`src/rtl/uart_fifo_controller.sv`:
```
// Buffered 8N1 UART behind a single 32-bit CSR: independent TX/RX FIFOs,
// synchronised mid-bit RX sampling with false-start rejection, sticky error flags.
module uart_fifo_controller #(
    parameter int unsigned FREQ_DIV = 868,
    parameter int unsigned TX_DEPTH = 16,
    parameter int unsigned RX_DEPTH = 16
) (
    input  logic                      clk,
    input  logic                      rst,
    input  logic                      rxd,
    output logic                      txd,
    input  logic                      csr_we,
    input  logic [31:0]               csr_wdata,
    input  logic                      csr_re,
    output logic [31:0]               csr_rdata,
    output logic [$clog2(TX_DEPTH):0] tx_level,
    output logic [$clog2(RX_DEPTH):0] rx_level
);
    localparam int unsigned TX_AW = $clog2(TX_DEPTH);
    localparam int unsigned RX_AW = $clog2(RX_DEPTH);
    localparam int unsigned TX_LW = TX_AW + 1;
    localparam int unsigned RX_LW = RX_AW + 1;
    localparam int unsigned CNT_W = $clog2(FREQ_DIV + 1);

    localparam logic [CNT_W-1:0] BIT_LAST = CNT_W'(FREQ_DIV - 1);
    localparam logic [CNT_W-1:0] BIT_FULL = CNT_W'(FREQ_DIV);
    localparam logic [CNT_W-1:0] BIT_HALF = CNT_W'(FREQ_DIV / 2);

    typedef enum logic [1:0] {TX_IDLE, TX_START, TX_DATA, TX_STOP} tx_state_t;
    typedef enum logic [1:0] {RX_IDLE, RX_START, RX_DATA, RX_STOP} rx_state_t;

    // CSR decode
    logic ctrl_wr_c;
    logic data_wr_c;
    logic unused_wdata;

    assign ctrl_wr_c    = csr_we & csr_wdata[31];
    assign data_wr_c    = csr_we & ~csr_wdata[31];
    assign unused_wdata = ^csr_wdata[30:8];

    // ------------------------------------------------------------------
    // TX FIFO
    // ------------------------------------------------------------------
    logic [7:0]       tx_mem [TX_DEPTH];
    logic [TX_AW-1:0] tx_wptr;
    logic [TX_AW-1:0] tx_rptr;
    logic             tx_full_c;
    logic             tx_empty_c;
    logic             tx_push_c;
    logic             tx_pop_c;

    assign tx_full_c  = (tx_level == TX_LW'(TX_DEPTH));
    assign tx_empty_c = (tx_level == '0);
    assign tx_push_c  = data_wr_c & (~tx_full_c | tx_pop_c);

    always_ff @(posedge clk) begin
        if (rst) begin
            tx_wptr  <= '0;
            tx_rptr  <= '0;
            tx_level <= '0;
        end else begin
            if (tx_push_c) tx_wptr <= tx_wptr + TX_AW'(1);
            if (tx_pop_c)  tx_rptr <= tx_rptr + TX_AW'(1);
            case ({tx_push_c, tx_pop_c})
                2'b10:   tx_level <= tx_level + TX_LW'(1);
                2'b01:   tx_level <= tx_level - TX_LW'(1);
                default: tx_level <= tx_level;
            endcase
        end
    end

    always_ff @(posedge clk) begin
        if (tx_push_c) tx_mem[tx_wptr] <= csr_wdata[7:0];
    end

    // ------------------------------------------------------------------
    // TX FSM
    // ------------------------------------------------------------------
    tx_state_t        tx_state;
    tx_state_t        tx_state_d;
    logic [CNT_W-1:0] tx_cnt;
    logic [CNT_W-1:0] tx_cnt_d;
    logic [2:0]       tx_bit;
    logic [2:0]       tx_bit_d;
    logic [7:0]       tx_shift;
    logic [7:0]       tx_shift_d;
    logic             txd_d;
    logic             tx_start_c;
    logic             tx_last_c;

    assign tx_last_c = (tx_cnt == BIT_LAST);

    always_ff @(posedge clk) begin
        if (rst) begin
            tx_state <= TX_IDLE;
            tx_cnt   <= '0;
            tx_bit   <= '0;
            tx_shift <= '0;
            txd      <= 1'b1;
        end else begin
            tx_state <= tx_state_d;
            tx_cnt   <= tx_cnt_d;
            tx_bit   <= tx_bit_d;
            tx_shift <= tx_shift_d;
            txd      <= txd_d;
        end
    end

    // STOP completing with data waiting reloads directly, so frames are back-to-back
    always_comb begin
        tx_state_d = tx_state;
        tx_cnt_d   = tx_cnt;
        tx_bit_d   = tx_bit;
        tx_shift_d = tx_shift;
        txd_d      = txd;
        tx_start_c = 1'b0;
        tx_pop_c   = 1'b0;
        case (tx_state)
            TX_IDLE: begin
                txd_d = 1'b1;
                if (!tx_empty_c) tx_start_c = 1'b1;
            end
            TX_START: begin
                if (tx_last_c) begin
                    tx_state_d = TX_DATA;
                    tx_cnt_d   = '0;
                    tx_bit_d   = '0;
                    txd_d      = tx_shift[0];
                end else begin
                    tx_cnt_d = tx_cnt + CNT_W'(1);
                end
            end
            TX_DATA: begin
                if (tx_last_c) begin
                    tx_cnt_d = '0;
                    if (tx_bit == 3'd7) begin
                        tx_state_d = TX_STOP;
                        txd_d      = 1'b1;
                    end else begin
                        tx_bit_d   = tx_bit + 3'd1;
                        tx_shift_d = {1'b0, tx_shift[7:1]};
                        txd_d      = tx_shift[1];
                    end
                end else begin
                    tx_cnt_d = tx_cnt + CNT_W'(1);
                end
            end
            TX_STOP: begin
                if (tx_last_c) begin
                    tx_cnt_d = '0;
                    if (!tx_empty_c) begin
                        tx_start_c = 1'b1;
                    end else begin
                        tx_state_d = TX_IDLE;
                    end
                end else begin
                    tx_cnt_d = tx_cnt + CNT_W'(1);
                end
            end
            default: begin
                tx_state_d = TX_IDLE;
                txd_d      = 1'b1;
            end
        endcase
        if (tx_start_c) begin
            tx_pop_c   = 1'b1;
            tx_state_d = TX_START;
            tx_cnt_d   = '0;
            tx_bit_d   = '0;
            tx_shift_d = tx_mem[tx_rptr];
            txd_d      = 1'b0;
        end
    end

    // ------------------------------------------------------------------
    // RX synchroniser and FSM
    // ------------------------------------------------------------------
    logic [1:0]       rx_sync;
    logic             rxs;
    rx_state_t        rx_state;
    rx_state_t        rx_state_d;
    logic [CNT_W-1:0] rx_cnt;
    logic [CNT_W-1:0] rx_cnt_d;
    logic [2:0]       rx_bit;
    logic [2:0]       rx_bit_d;
    logic [7:0]       rx_shift;
    logic [7:0]       rx_shift_d;
    logic             rx_stop_c;
    logic             rx_tick_c;

    assign rxs       = rx_sync[1];
    assign rx_tick_c = (rx_cnt == CNT_W'(1));

    always_ff @(posedge clk) begin
        if (rst) begin
            rx_sync  <= 2'b11;
            rx_state <= RX_IDLE;
            rx_cnt   <= '0;
            rx_bit   <= '0;
            rx_shift <= '0;
        end else begin
            rx_sync  <= {rx_sync[0], rxd};
            rx_state <= rx_state_d;
            rx_cnt   <= rx_cnt_d;
            rx_bit   <= rx_bit_d;
            rx_shift <= rx_shift_d;
        end
    end

    // Counter counts down; a sample is taken on the edge where it reads 1
    always_comb begin
        rx_state_d = rx_state;
        rx_cnt_d   = rx_cnt;
        rx_bit_d   = rx_bit;
        rx_shift_d = rx_shift;
        rx_stop_c  = 1'b0;
        case (rx_state)
            RX_IDLE: begin
                if (!rxs) begin
                    rx_state_d = RX_START;
                    rx_cnt_d   = BIT_HALF;
                end
            end
            RX_START: begin
                if (rx_tick_c) begin
                    if (rxs) begin
                        rx_state_d = RX_IDLE;
                    end else begin
                        rx_state_d = RX_DATA;
                        rx_cnt_d   = BIT_FULL;
                        rx_bit_d   = '0;
                    end
                end else begin
                    rx_cnt_d = rx_cnt - CNT_W'(1);
                end
            end
            RX_DATA: begin
                if (rx_tick_c) begin
                    rx_shift_d = {rxs, rx_shift[7:1]};
                    rx_cnt_d   = BIT_FULL;
                    if (rx_bit == 3'd7) begin
                        rx_state_d = RX_STOP;
                    end else begin
                        rx_bit_d = rx_bit + 3'd1;
                    end
                end else begin
                    rx_cnt_d = rx_cnt - CNT_W'(1);
                end
            end
            RX_STOP: begin
                if (rx_tick_c) begin
                    rx_stop_c  = 1'b1;
                    rx_state_d = RX_IDLE;
                end else begin
                    rx_cnt_d = rx_cnt - CNT_W'(1);
                end
            end
            default: rx_state_d = RX_IDLE;
        endcase
    end

    // ------------------------------------------------------------------
    // RX FIFO and sticky flags; a control write beats any same-cycle event
    // ------------------------------------------------------------------
    logic [7:0]       rx_mem [RX_DEPTH];
    logic [RX_AW-1:0] rx_wptr;
    logic [RX_AW-1:0] rx_rptr;
    logic             rx_full_c;
    logic             rx_empty_c;
    logic             rx_push_c;
    logic             rx_pop_c;
    logic             ovr_set_c;
    logic             ferr_set_c;
    logic             overrun;
    logic             frame_err;
    logic [7:0]       rx_head_c;

    assign rx_full_c  = (rx_level == RX_LW'(RX_DEPTH));
    assign rx_empty_c = (rx_level == '0);
    assign rx_pop_c   = csr_re & ~rx_empty_c & ~ctrl_wr_c;
    assign rx_push_c  = rx_stop_c & rxs & (~rx_full_c | rx_pop_c) & ~ctrl_wr_c;
    assign ovr_set_c  = rx_stop_c & rxs & rx_full_c & ~rx_pop_c;
    assign ferr_set_c = rx_stop_c & ~rxs;

    always_ff @(posedge clk) begin
        if (rst || ctrl_wr_c) begin
            rx_wptr  <= '0;
            rx_rptr  <= '0;
            rx_level <= '0;
        end else begin
            if (rx_push_c) rx_wptr <= rx_wptr + RX_AW'(1);
            if (rx_pop_c)  rx_rptr <= rx_rptr + RX_AW'(1);
            case ({rx_push_c, rx_pop_c})
                2'b10:   rx_level <= rx_level + RX_LW'(1);
                2'b01:   rx_level <= rx_level - RX_LW'(1);
                default: rx_level <= rx_level;
            endcase
        end
    end

    always_ff @(posedge clk) begin
        if (rx_push_c) rx_mem[rx_wptr] <= rx_shift;
    end

    always_ff @(posedge clk) begin
        if (rst || ctrl_wr_c) begin
            overrun   <= 1'b0;
            frame_err <= 1'b0;
        end else begin
            if (ovr_set_c)  overrun   <= 1'b1;
            if (ferr_set_c) frame_err <= 1'b1;
        end
    end

    // Status/data word
    assign rx_head_c = rx_empty_c ? 8'h00 : rx_mem[rx_rptr];
    assign csr_rdata = {tx_full_c, ~rx_empty_c, overrun, frame_err,
                        (~tx_empty_c | (tx_state != TX_IDLE)),
                        11'b0, 8'(rx_level), rx_head_c};

endmodule

```
`config.mk`:
```
export PLATFORM = asap7
export DESIGN_NAME = uart_fifo_controller
export DESIGN_NICKNAME = d
export VERILOG_FILES = /design/src/rtl/uart_fifo_controller.sv
export SDC_FILE = /design/constraint.sdc
export NUM_CORES = 1
export LEC_CHECK = 0
export BUFFER_PORTS_ARGS = -buffer_cell BUFx2_ASAP7_75t_R
export CAP_MARGIN = 20
export CORE_AREA = 1 1 24.4 24.6
export CORNER = BC
export DETAILED_ROUTE_END_ITERATION = 8
export DIE_AREA = 0 0 25.4 25.6
export PLACE_DENSITY = 0.65
export SYNTH_ARGS = -nofsm -noshare
export SYNTH_HDL_FRONTEND = slang
export SYNTH_SLANG_ARGS = --single-unit
```
`constraint.sdc`:
```
# times in ps, capacitances in fF
create_clock -name clk -period 350 [get_ports clk]
set_input_delay 52.5 -clock clk [delete_from_list [all_inputs] [get_ports clk]]
set_output_delay 52.5 -clock clk [all_outputs]
set_load 5 [all_outputs]
```
Word level (Yosys, flattened, before mapping)
Memory sizes are Yosys's and may differ from the RTL's. A register that Yosys moved wholly into a read port is not among the register bits.
Index checks and enable logic that the tools add are counted.
{ "classes": {"addsub": 12, "eq_ne": 37, "muxes": 56, "bitwise": 22, "reduce_logical": 26} }
{ "ops": {"columns": ["operator", "n"], "rows": [
  ["$mux 10", 6],
  ["$mux 8", 5],
  ["$pmux 10 s4", 1],
  ["$ne 2x2->1 const B", 15],
  ["$mux 2", 11],
  ["$mux 3", 7],
  ["$pmux 5 s2", 2],
  ["$ne 3x3->1 const B", 6],
  ["$add 4x1->4 const B", 4],
  ["$mux 4", 4],
  ["$mux 1", 14],
  ["$reduce_bool 2->1", 7],
  ["$eq 2x2->1 const B", 6],
  ["$pmux 3 s2", 2],
  ["$reduce_and 6->1", 2],
  ["$and 1x1->1", 11],
  ["$add 10x1->10 const B", 1],
  ["$add 5x1->5 const B", 2],
  ["$eq 10x1->1 const B", 1],
  ["$eq 10x10->1 const B", 1],
  ["$eq 5x5->1 const B", 2],
  ["$logic_not 5->1", 2],
  ["$reduce_and 5->1", 2],
  ["$sub 10x1->10 const B", 1],
  ["other kinds (19)", 38]
]} }
{ "word_totals": {"register_bits": 77, "ramBits": 256, "in_bits": 37, "output_inout_bits": 43, "word_cells": 174, "mem_count": 2} }
{ "mem_list": {"columns": ["memory", "words", "word_bits", "read_ports", "rd_ports_with_merged_regs", "write_ports", "line_no", "rtl"], "rows": [
  ["rx_mem", 16, 8, 1, 1, 1, "265", "logic [7:0] rx_mem [RX_DEPTH];"],
  ["tx_mem", 16, 8, 1, 1, 1, "44", "logic [7:0] tx_mem [TX_DEPTH];"]
]} }

Depth between registers and ports, before layout
Gate-level depths: netlist of run 1.
{ "depth": {"depth_word": 9, "mapped_depth": 12, "mapped_depth_nobuf": 11} }

Worst setup path after synthesis of run 1
Ideal clock, no wire load.
{ "synth_timing": {"path_kind": "register to register", "start": "register tx_cnt[1]", "end": "register tx_level[3]", "arrival_time_ps": 277.0, "required_time_ps": 334.6, "slack_ps": 57.6, "stages_incl_launch_ff": 12, "n_path_buf": 0, "synth_period_minus_slack_ps": 292.4, "cell_sequence": "DFFHQNx1 OR4x1 NOR3x1 AOI21x1 NOR2x1 FAx1 INVx1 FAx1 OR3x1 AO21x1 AO21x1 NAND2x1"} }
{ "synth_via": {"elab_chain_len": 8, "word_cells_on_any_way": 10, "classes_between": "eq/ne (3); mux (4); bitwise (2); reduce/logical (1)"} }
{ "synth_rtl": {"columns": ["element", "line_no", "rtl"], "rows": [
  ["from (decl)", "81", "logic [CNT_W-1:0] tx_cnt;"],
  ["from (signal assigned)", "102", "tx_cnt <= tx_cnt_d;"],
  ["$eq 10x10->1 *", "91", "assign tx_last_c = (tx_cnt == BIT_LAST);"],
  ["$mux 1 *", "149", "if (tx_last_c) begin"],
  ["$pmux 1 s2 *", "118", "case (tx_state)"],
  ["$mux 1 *", "165", "if (tx_start_c) begin"],
  ["$or 1x1->1", "54", "assign tx_push_c = data_wr_c & (~tx_full_c | tx_pop_c);"],
  ["$and 1x1->1", "54", null],
  ["$eq 2x1->1 or $eq 2x2->1 (tied branches)", "64", "case ({tx_push_c, tx_pop_c})"],
  ["$pmux 5 s2 or $reduce_bool 2->1 (tied branches)", null, null],
  ["to (signal assigned)", "65", "2'b10: tx_level <= tx_level + TX_LW'(1);"],
  ["to (signal assigned)", "66", "2'b01: tx_level <= tx_level - TX_LW'(1);"],
  ["to (signal assigned)", "67", "default: tx_level <= tx_level;"],
  ["to (decl)", "16", "output logic [$clog2(TX_DEPTH):0] tx_level,"]
]} }
Mark *: on every way between the ends. The rest lies on a longest branch, timed or not.
A chain may end at the register's enable or synchronous reset.

==> impl_metrics.tcl, run 1 <==
set metrics [dict create \
    via_count 16800 \
    finalHoldViolCount 0 \
    final-setup-viol-count 0 \
    critPathKind "flip-flop to primary output" \
    static-leakage-power_nw 187.4 \
    grtUsageTotal 0.08952 \
    m4WireLength_um 438 \
    synthArstFlopShare 0 \
    slew_viol_final 0 \
    post-synth-top-area-fraction 0.3986 \
    first_global_vias 14920 \
    synth_largest_area_cell "DFFHQNx1_ASAP7_75t_R" \
    synth.ff_latch_count 341 \
    number_of_i_o_port_buffers 42 \
    final_common_cell "DFFHQNx1_ASAP7_75t_R" \
    syn_to_final_growth_pct 3.776 \
    fillCellCount 2699 \
    instance_area_at_placement_um2 248.6 \
    die_outline_area_um2 650.2 \
    max-vdd-ir-drop_v 0.006592 \
    max_clock_freq_mhz 2897 \
    slew_headroom 0.4750 \
    finalClockSkew_ps 8.100 \
    cap_viol_max_count 0 \
    globalRoutem3Util 0.1834 \
    cts-htree-levels 1 \
    final-instance-count-excl-fill 2166 \
    post_synth_xor_area_fraction 0.01035 \
    detail_route.iter0.violations 376 \
    syn_avg_cell_area_um2 0.1234 \
    synth.yosys.warnings 1 \
    tritoncts.num_buffers 20 \
    die_h_um 25.60 \
    place_ws_ps 51.10 \
    busiest_layer "M2" \
    wire_length_of_the_first_global_routing_pass_um 7620 \
    worst_setup_path_start_kind "flip-flop" \
    root_buffer "BUFx8_ASAP7_75t_R" \
    syn-cell-area_um2 249.4 \
    placeableCoreArea_um2 548.0 \
    grt_util_m4 0.01913 \
    regToRegSetupSlack_ps 53 \
    yosys.area_share.adder 0.002981 \
    register_area_share_after_synthesis 0.3986 \
    synth_cell_types 44 \
    hold_class "input pin to flip-flop" \
    synth_cells 2022 \
    run_status "complete, no violations" \
    final_cell_mix "DFFHQNx1_ASAP7_75t_R (339), INVx1_ASAP7_75t_R (250), NAND2x1_ASAP7_75t_R (216)" \
    worst-endpoint-arrival_ps 293 \
    route.antenna.remaining_nets 0 \
    num-nets-final 2018 \
    timing.critical_path.fanout_max 32 \
    routedWlPerCell_um 2.324 \
    antenna_cells_inserted 0 \
    setup.worst_path.end_class "primary output" \
    avgViaCountPerCell 7.757 \
    placement_rows 87 \
    grt_remaining_overflow 0 \
    seq_area_um2 99.49 \
    worstPathRequired_ps 298 \
    numPlacedInstances 2123 \
    multi_input_area_um2 126.6 \
    finalPower_mw 4.421 \
    drt_first_pass_iters 5 \
    postLayoutCellArea_um2 258.9 \
    max-clock-path-buffers 3 \
    basic_gate_share_of_the_synthesized_area_counting_and_or_nand_and_nor_cells 0.2570 \
    drt-total-wl_um 5033 \
    synth_top_cells_by_area "DFFHQNx1_ASAP7_75t_R (40%), NAND2x1_ASAP7_75t_R (7.8%), AND3x1_ASAP7_75t_R (6.3%), OA211x2_ASAP7_75t_R (5.8%), AND2x2_ASAP7_75t_R (4.7%)" \
    wl_m3_um 2430 \
    hpwl_dp_um 3252 \
    post_route_cells_drive_above_1_share 0.3092 \
    route.detailed.drc 0 \
    timing.final.crit_period_ps 345.2 \
    clk_pin_slew_ps 13 \
    use_m2 0.2190 \
    place_congestion 0.5564 \
    synth_compound_area_frac 0.2354 \
    dieWidth_um 25.40 \
    clock-sinks 341 \
    fin_crit_sh 0.9862 \
    main_combinational_cell_family_by_area_after_synthesis "simple AND/OR/NAND/NOR gates" \
    io_pins 80 \
    setup_ws_post_layout_ps 4.825 \
    grt_start_max_net_pins 129 \
    worst_pin_slew_ps 168.0 \
    ys_flop_type "DFFHQNx1_ASAP7_75t_R" \
    floorplan.initialDensity 0.4552 \
    wl_m2_um 2084 \
    power_per_cell_area_mw_per_mm2 17080 \
    tritoncts_clock_tree "done" \
    insertion_delay_ps 70 \
]
[metrics by stage]
step / hold slack (ps) / util / setup TNS, ps
final: 10.65 / 0.4724 / 0
after global routing: 6.839 / 0.4724 / -0.1206
after CTS: 6.750 / 0.4695 / 0
after detailed placement: 30.67 / 0.4537 / 0
after global placement: 31.97 / 0.4537 / 0
after floorplan: 30.38 / - / 0
[cells by family after synthesis]
kind of cell               count (synthesis)
adders and majority gates                  4
buffers and inverters                    409
and+or+nand+nor                          709
AOI/OAI and AO/OA                        542
xor gates and xnor gates                  16
other                                      1
DFF                                      341
[path summary, 6_finish.rpt]
check / from / end / depth (start not counted)
max: flip-flop / csr_rdata[3] / 7
min: rxd / rx_sync[0] / 3
max reg2reg: tx_level[2] / tx_level[3] / 11
min reg2reg: rx_sync[0] / rx_sync[1] / 1
[power by group]
group	total (mW)	internal, mW	switching (mW)	leakage [nW]
Combinational	1.51	0.723	0.791	127
Clock	1.18	0.637	0.547	8.11
Sequential	1.72	1.63	0.0925	52.1
Total	4.42	2.99	1.43	187
[cells in the mapped netlist (2+ instances only)]
| master | instances |
|---|---|
| OA31x2_ASAP7_75t_R | 4 |
| XNOR2x2_ASAP7_75t_R | 7 |
| OA21x2_ASAP7_75t_R | 104 |
| AO32x1_ASAP7_75t_R | 15 |
| OAI21x1_ASAP7_75t_R | 15 |
| AO221x1_ASAP7_75t_R | 2 |
| BUFx3_ASAP7_75t_R | 14 |
| NOR2x1_ASAP7_75t_R | 39 |
| OR4x1_ASAP7_75t_R | 8 |
| DFFHQNx1_ASAP7_75t_R | 341 |
| NAND3x1_ASAP7_75t_R | 4 |
| OR2x2_ASAP7_75t_R | 10 |
| AND2x4_ASAP7_75t_R | 3 |
| AOI211x1_ASAP7_75t_R | 4 |
| NAND2x2_ASAP7_75t_R | 5 |
| AO21x1_ASAP7_75t_R | 95 |
| INVx1_ASAP7_75t_R | 250 |
| AND4x2_ASAP7_75t_R | 2 |
| OA211x2_ASAP7_75t_R | 125 |
| AND2x2_ASAP7_75t_R | 135 |
| BUFx2_ASAP7_75t_R | 129 |
| FAx1_ASAP7_75t_R | 3 |
| OR4x2_ASAP7_75t_R | 2 |
| XOR2x2_ASAP7_75t_R | 8 |
| AO21x2_ASAP7_75t_R | 80 |
| AND5x1_ASAP7_75t_R | 8 |
| AOI21x1_ASAP7_75t_R | 94 |
| AND4x1_ASAP7_75t_R | 12 |
| NAND2x1_ASAP7_75t_R | 223 |
| BUFx6f_ASAP7_75t_R | 15 |
| AND3x1_ASAP7_75t_R | 180 |
| OR5x1_ASAP7_75t_R | 7 |
| OR3x1_ASAP7_75t_R | 66 |
| NOR3x1_ASAP7_75t_R | 3 |
[worst max-delay path, stage by stage, from the launching register on]
cell and delay [ps]:
DFFHQNx3_ASAP7_75t_R 54, BUFx3_ASAP7_75t_R 21, BUFx8_ASAP7_75t_R 29, OA211x2_ASAP7_75t_R 26, OR3x1_ASAP7_75t_R 22, OA211x2_ASAP7_75t_R 28
OA21x2_ASAP7_75t_R 18, BUFx2_ASAP7_75t_R 19
[metal layers]
metal | share of wire | vias to the layer above
M1 | - | 6624
M2 | 0.41 | 9304
M3 | 0.48 | 788
M4 | 0.087 | 86
M5 | 0.016 | 0
M6 | 0 | 0
M7 | 0 | -
[area by class of cell]
| class | instances | share of cell area |
|---|---|---|
| clock buffer | 32 | 0.03075 |
| sequential | 341 | 0.3843 |
| multi-input combinational | 1271 | 0.4889 |
| tie | 14 | 0.002366 |
| tap | 174 | 0.01960 |
| timing repair buffer | 79 | 0.02906 |
| clock inverter | 4 | 0.002478 |
| inverter | 251 | 0.04247 |
[timing repair]
item / CTS / global route
pin swaps: 9 / 15
setup buffers: 0 / 2
hold buffers: 1 / 0
endpoints found under the setup margin: 8 / 8
gates cloned: 0 / 4
resized for setup: 0 / 8
endpoints found under the hold margin: 1 / 0
[flip-flops by register name, indices dropped and copies added (netlist names), named ones only]
register,flops
tx_wptr,4
rx_level,5
tx_level,5
rx_sync,2
tx_shift,8
tx_mem,128
rx_shift,8
frame_err,1
rx_wptr,4
rx_state,2
tx_state,2
txd,1
tx_rptr,4
tx_bit,3
rx_rptr,4
rx_mem,128
rx_cnt,10
tx_cnt,10
overrun,1
rx_bit,3
No activity file was read; power rests on OpenSTA's default activity.
==> run 2, diff against run 1 <==
Settings changed: CELL_PAD_IN_SITES_DETAIL_PLACEMENT set to 0, CELL_PAD_IN_SITES_GLOBAL_PLACEMENT set to 1, PLACE_DENSITY 0.65 to 0.78.
==> run 2 against run 1 <==
The flow now finishes with violations (negative setup slack). Clock-buffer cell count is the same. Cell count shrank 0.23%. Design area shrank 0.79%. First-iteration DRC count grew 5.9%.
==> impl_metrics.tcl, run 2 (same netlist as run 1, synthesis figures left out) <==
set metrics [dict create \
    first_global_vias 15110 \
    clock-sinks 341 \
    critPathKind "flip-flop to primary output" \
    path_buf_inv 2 \
    critPathSlowestCell "OA211x2_ASAP7_75t_R" \
    finalClockSkew_ps 7.268 \
    drt_first_pass_iters 4 \
    failing_checks "negative setup slack" \
    finalHoldViolCount 0 \
    wl_m2_um 2127 \
    antenna_cells_inserted 0 \
    io_pins 80 \
    final_common_cell "DFFHQNx1_ASAP7_75t_R" \
    post_route_cells_drive_above_1_share 0.3040 \
    route.antenna.remaining_nets 0 \
    worstPathRequired_ps 298 \
    fin_crit_sh 1.115 \
    power_per_cell_area_mw_per_mm2 17050 \
    slew_headroom 0.3652 \
    grt_remaining_overflow 0 \
    tritoncts_clock_tree "done" \
    floorplan.initialDensity 0.4552 \
    max_clock_freq_mhz 2562 \
    crit_reg_reg_startpoint "tx_cnt[1]" \
    routedWlPerCell_um 2.309 \
    m4WireLength_um 327 \
    static-leakage-power_nw 183.4 \
    wl_m3_um 2449 \
    avgViaCountPerCell 7.737 \
    drt-total-wl_um 4989 \
    hold_class "input pin to flip-flop" \
    grtUsageTotal 0.09152 \
    hold_path_depth 3 \
    cts-htree-levels 1 \
    finalPower_mw 4.378 \
    holdCritStartpoint "rxd" \
    holdPathEnd "rx_sync[0]" \
    wire_length_of_the_first_global_routing_pass_um 7805 \
    clk_pin_slew_ps 15 \
    placeableCoreArea_um2 548.0 \
    via_count 16720 \
    fillCellCount 2770 \
    worst_pin_slew_ps 203.1 \
    regToRegSetupSlack_ps 39 \
    die_h_um 25.60 \
    numPlacedInstances 2125 \
    path_cells "BUFx10, OA211x2, OR3x1, AND3x1, OA21x2, BUFx2" \
    dieWidth_um 25.40 \
    fin_worst_hold_slack_ps 9.971 \
    detail_route.iter0.violations 398 \
    multi_input_area_um2 126.2 \
    dominant_delay_contributor_by_cell_family_on_the_critical_path "compound AO/OA/AOI/OAI gates" \
    grt_setup_unrepaired "true" \
    setup_total_negative_slack_ps -281.3 \
    grt_start_max_net_pins 75 \
    syn_to_final_growth_pct 2.952 \
    cap_viol_max_count 0 \
    biggestRegsByFlops "rx_mem (128), tx_mem (128)" \
    setup.worst_path.end_class "primary output" \
    seq_area_um2 99.49 \
    number_of_i_o_port_buffers 42 \
    tritoncts.num_buffers 20 \
    crit_path_largest_cell_delay_ps 56 \
    max-clock-path-buffers 3 \
    die_outline_area_um2 650.2 \
    placement_rows 87 \
    place_congestion 0.5515 \
    layout.core_utilization 0.4687 \
    timing.final.crit_period_ps 390.3 \
    final-instance-count-excl-fill 2161 \
    route.detailed.drc 0 \
    final-setup-viol-count 8 \
    final_cell_mix "DFFHQNx1_ASAP7_75t_R (339), INVx1_ASAP7_75t_R (250), NAND2x1_ASAP7_75t_R (223)" \
    slew_viol_final 0 \
    timing.critical_path.fanout_max 74 \
    hpwl_dp_um 3310 \
    worst-endpoint-arrival_ps 338 \
    setup_ws_post_layout_ps -40.29 \
    insertion_delay_ps 70 \
    r2r_end "tx_level[3]" \
    worst_setup_path_start_kind "flip-flop" \
    num-nets-final 2014 \
    worst_case_reg_to_reg_path_depth 11 \
    run_status "finished, violations left" \
    root_buffer "BUFx8_ASAP7_75t_R" \
    max-vdd-ir-drop_v 0.005145 \
]
run 2: cell types whose count changed in the layout (fill, tap and decap cells not counted), sizes merged:
cell	delta
BUF	-4
INV	-1
run 2: timing repair:
action	4_1_cts	5_1_grt
endpoints found under the hold margin	1	0
resized for setup	0	3
hold buffers	1	0
endpoints found under the setup margin	0	8
setup buffers	0	0
run 2: metrics by stage:
| step | cell area, um2 | setup WS [ps] |
|---|---|---|
| 2_1_floorplan | 250.0 | 57.64 |
| 3_3_place_gp | 248.5 | 40.44 |
| 3_5_place_dp | 248.5 | 36.99 |
| 4_1_cts | 256.7 | 0.4610 |
| 5_1_grt | 256.8 | -0.3461 |
| 6_report | 256.8 | -40.29 |
run 2: worst max path at each step:
stage	start	endpoint	slack [ps]	cells after the start
2_1_floorplan	tx_cnt[1]	tx_level[3]	58	11
3_3_place_gp	tx_cnt[1]	tx_level[3]	40	11
3_5_place_dp	tx_cnt[1]	tx_level[3]	37	11
4_1_cts	flip-flop	csr_rdata[4]	0.5	6
5_1_grt	flip-flop	csr_rdata[5]	-0.3	7
6_report	flip-flop	csr_rdata[3]	-40	6
run 2: where the power goes:
| group | internal (mW) | total [mW] | switching, mW |
|---|---|---|---|
| Combinational | 0.717 | 1.49 | 0.773 |
| Clock | 0.608 | 1.15 | 0.541 |
| Sequential | 1.63 | 1.74 | 0.107 |
run 2: metal layers:
layer / vias to the layer above / track usage / part of all wire
M1: 6615 / - / -
M2: 9353 / 0.2282 / 0.43
M3: 677 / 0.1881 / 0.49
M4: 75 / 0.01347 / 0.066
M5: 0 / 0.01307 / 0.017
M6: 0 / 0 / 0
M7: - / 0 / 0
run 2: layout make-up:
cell class / instances / share of cell area
multi-input combinational: 1271 / 0.4913
clock buffer: 32 / 0.02969
timing repair buffer: 75 / 0.02453
clock inverter: 3 / 0.002157
tap: 174 / 0.01976
inverter: 251 / 0.04281
sequential: 341 / 0.3874
tie: 14 / 0.002384
run 2: worst register-to-register path, stage by stage (launching register included):
cell	delay, ps
DFFHQNx1_ASAP7_75t_R	49
OR4x1_ASAP7_75t_R	33
NOR3x1_ASAP7_75t_R	23
AOI21x1_ASAP7_75t_R	30
NOR2x1_ASAP7_75t_R	33
FAx1_ASAP7_75t_R	27
INVx1_ASAP7_75t_R	18
FAx1_ASAP7_75t_R	20
OR3x1_ASAP7_75t_R	25
AO21x1_ASAP7_75t_R	20
AO21x1_ASAP7_75t_R	17
NAND2x1_ASAP7_75t_R	9
==> run 3, diff against run 2 <==
Clock period 350 ps to 488 ps, I/O delays scaled along.
==> run 3 against run 2 <==
The run now ends clean. Non-clock buffer count decreased by 21. Worst hold slack improved by 5.1 ps. First-iteration DRC count increased by 13%. Clock-buffer cell count decreased by 1. Die area unchanged. Sequential power decreased by 28%. Via count decreased by 0.63%. Routed wire length decreased by 0.96%. Design area decreased by 0.65%. Sequential share of layout area increased by 0.25 points. Largest power group unchanged.
==> impl_metrics.tcl, run 3 (same netlist as run 1, synthesis figures left out) <==
set metrics [dict create \
    run_status "complete, no violations" \
    clk_pin_slew_ps 15 \
    critPathKind "flip-flop to primary output" \
    floorplan.initialDensity 0.4552 \
    grt_setup_unrepaired "false" \
    dominant_delay_contributor_by_cell_family_on_the_critical_path "flip-flops" \
    cts-htree-levels 1 \
    max-vdd-ir-drop_v 0.003768 \
    timing.critical_path.fanout_max 40 \
    swShare 0.3223 \
    max_clock_freq_mhz 2431 \
    worst_setup_path_start_kind "flip-flop" \
    die_outline_area_um2 650.2 \
    drt_first_pass_iters 4 \
    wl_m3_um 2386 \
    power_frac_clock 0.266 \
    detail_route.iter0.violations 448 \
    grtUsageTotal 0.08975 \
    tritoncts_clock_tree "done" \
    worst_pin_slew_ps 166.9 \
    dieWidth_um 25.40 \
    worst-endpoint-arrival_ps 338 \
    clock-sinks 341 \
    via_count 16620 \
    setup.worst_path.end_class "primary output" \
    place_congestion 0.5612 \
    cap_viol_max_count 0 \
    biggestRegsByFlops "rx_mem (128), tx_mem (128)" \
    max-clock-path-buffers 3 \
    slew_headroom 0.4783 \
    setup_total_negative_slack_ps 0 \
    insertion_delay_ps 71 \
    timing.final.crit_period_ps 411.3 \
    final-setup-viol-count 0 \
    fin_crit_sh 0.8429 \
    layout.core_utilization 0.4656 \
    grt_start_max_net_pins 54 \
    routed.top_layer "M5" \
    m4WireLength_um 335 \
    final_common_cell "DFFHQNx1_ASAP7_75t_R" \
    num-nets-final 1993 \
    route.antenna.remaining_nets 0 \
    finalHoldViolCount 0 \
    power.sequential.fraction 0.401 \
    worstPathRequired_ps 415 \
    critPathSlowestCell "DFFHQNx3_ASAP7_75t_R" \
    io_pins 80 \
    path_buf_inv 2 \
    hpwl_dp_um 3217 \
    finalPower_mw 3.149 \
    switching_power_mw 1.015 \
    placement_rows 87 \
    final-instance-count-excl-fill 2141 \
    syn_to_final_growth_pct 2.285 \
    die_h_um 25.60 \
    placeableCoreArea_um2 548.0 \
    path_cells "BUFx3, OA211x2, OR3x1, AND3x1, OA21x2, BUFx2" \
    wl_m2_um 2129 \
    wire_length_of_the_first_global_routing_pass_um 7644 \
    power_per_cell_area_mw_per_mm2 12340 \
    routedWlPerCell_um 2.308 \
    post_cts.resized_instances 0 \
    antenna_cells_inserted 0 \
    post_route_cells_drive_above_1_share 0.2969 \
    finalClockSkew_ps 7.630 \
    number_of_i_o_port_buffers 42 \
    slew_viol_final 0 \
    hold_class "input pin to flip-flop" \
    crit_path_largest_cell_delay_ps 83 \
    static-leakage-power_nw 181.0 \
    route.detailed.drc 0 \
    grt_remaining_overflow 0 \
    tritoncts.num_buffers 20 \
    internal_power_mw 2.134 \
    root_buffer "BUFx8_ASAP7_75t_R" \
    first_global_vias 15000 \
    avgViaCountPerCell 7.760 \
    numPlacedInstances 2105 \
    post_cts.repair.setup_buffers 0 \
    final_cell_mix "DFFHQNx1_ASAP7_75t_R (339), INVx1_ASAP7_75t_R (250), NAND2x1_ASAP7_75t_R (223)" \
    combinationalPowerShare 0.333 \
    fin_worst_hold_slack_ps 15.10 \
    drt-total-wl_um 4941 \
    hold_buffers 0 \
]
-- run 3: cell count changes in the layout (fill, tap and decap cells not counted), sizes merged --
cell	previous run	this run
BUF	107	85
INV	253	255
-- run 3: final timing paths --
path / start / to / slack (ps) / depth (start not counted)
max: flip-flop / csr_rdata[3] / 77 / 6
min reg2reg: rx_sync[0] / rx_sync[1] / 31 / 1
max reg2reg: tx_state[1] / tx_mem[12][3] / 173 / 6
min: rxd / rx_sync[0] / 15 / 2
-- run 3: per-stage QoR --
step / instance area, um2 / worst slack (ps)
floorplan: 250.0 / 195.6
global placement: 246.7 / 157.1
detailed placement: 246.7 / 157.7
CTS: 255.2 / 80.66
global route: 255.2 / 68.27
finish: 255.2 / 76.65
-- run 3: final cells by class --
| type | count | area (um2) |
|---|---|---|
| tap | 174 | 5.074 |
| tie | 14 | 0.6124 |
| fill | 2755 | 292.8 |
| timing repair buffer | 54 | 4.345 |
| clock inverter | 5 | 0.7144 |
| inverter | 251 | 10.99 |
| multi-input combinational | 1271 | 126.2 |
| sequential | 341 | 99.49 |
| clock buffer | 31 | 7.757 |
-- run 3: power groups by stage --
stage                     clock (mW)  combinational, mW  sequential [mW]
after floorplan                    0              0.955             1.25
after global placement             0               1.04             1.30
after detailed placement           0               1.05             1.30
after CTS                      0.846               1.05             1.26
after global routing           0.874               1.09             1.27
final                          0.839               1.05             1.26
-- run 3: layer usage --
metal | up-vias | global-route usage
M1 | 6574 | -
M2 | 9216 | 0.2226
M3 | 735 | 0.1849
M4 | 90 | 0.01233
M5 | 0 | 0.01426
M6 | 0 | 0
M7 | - | 0
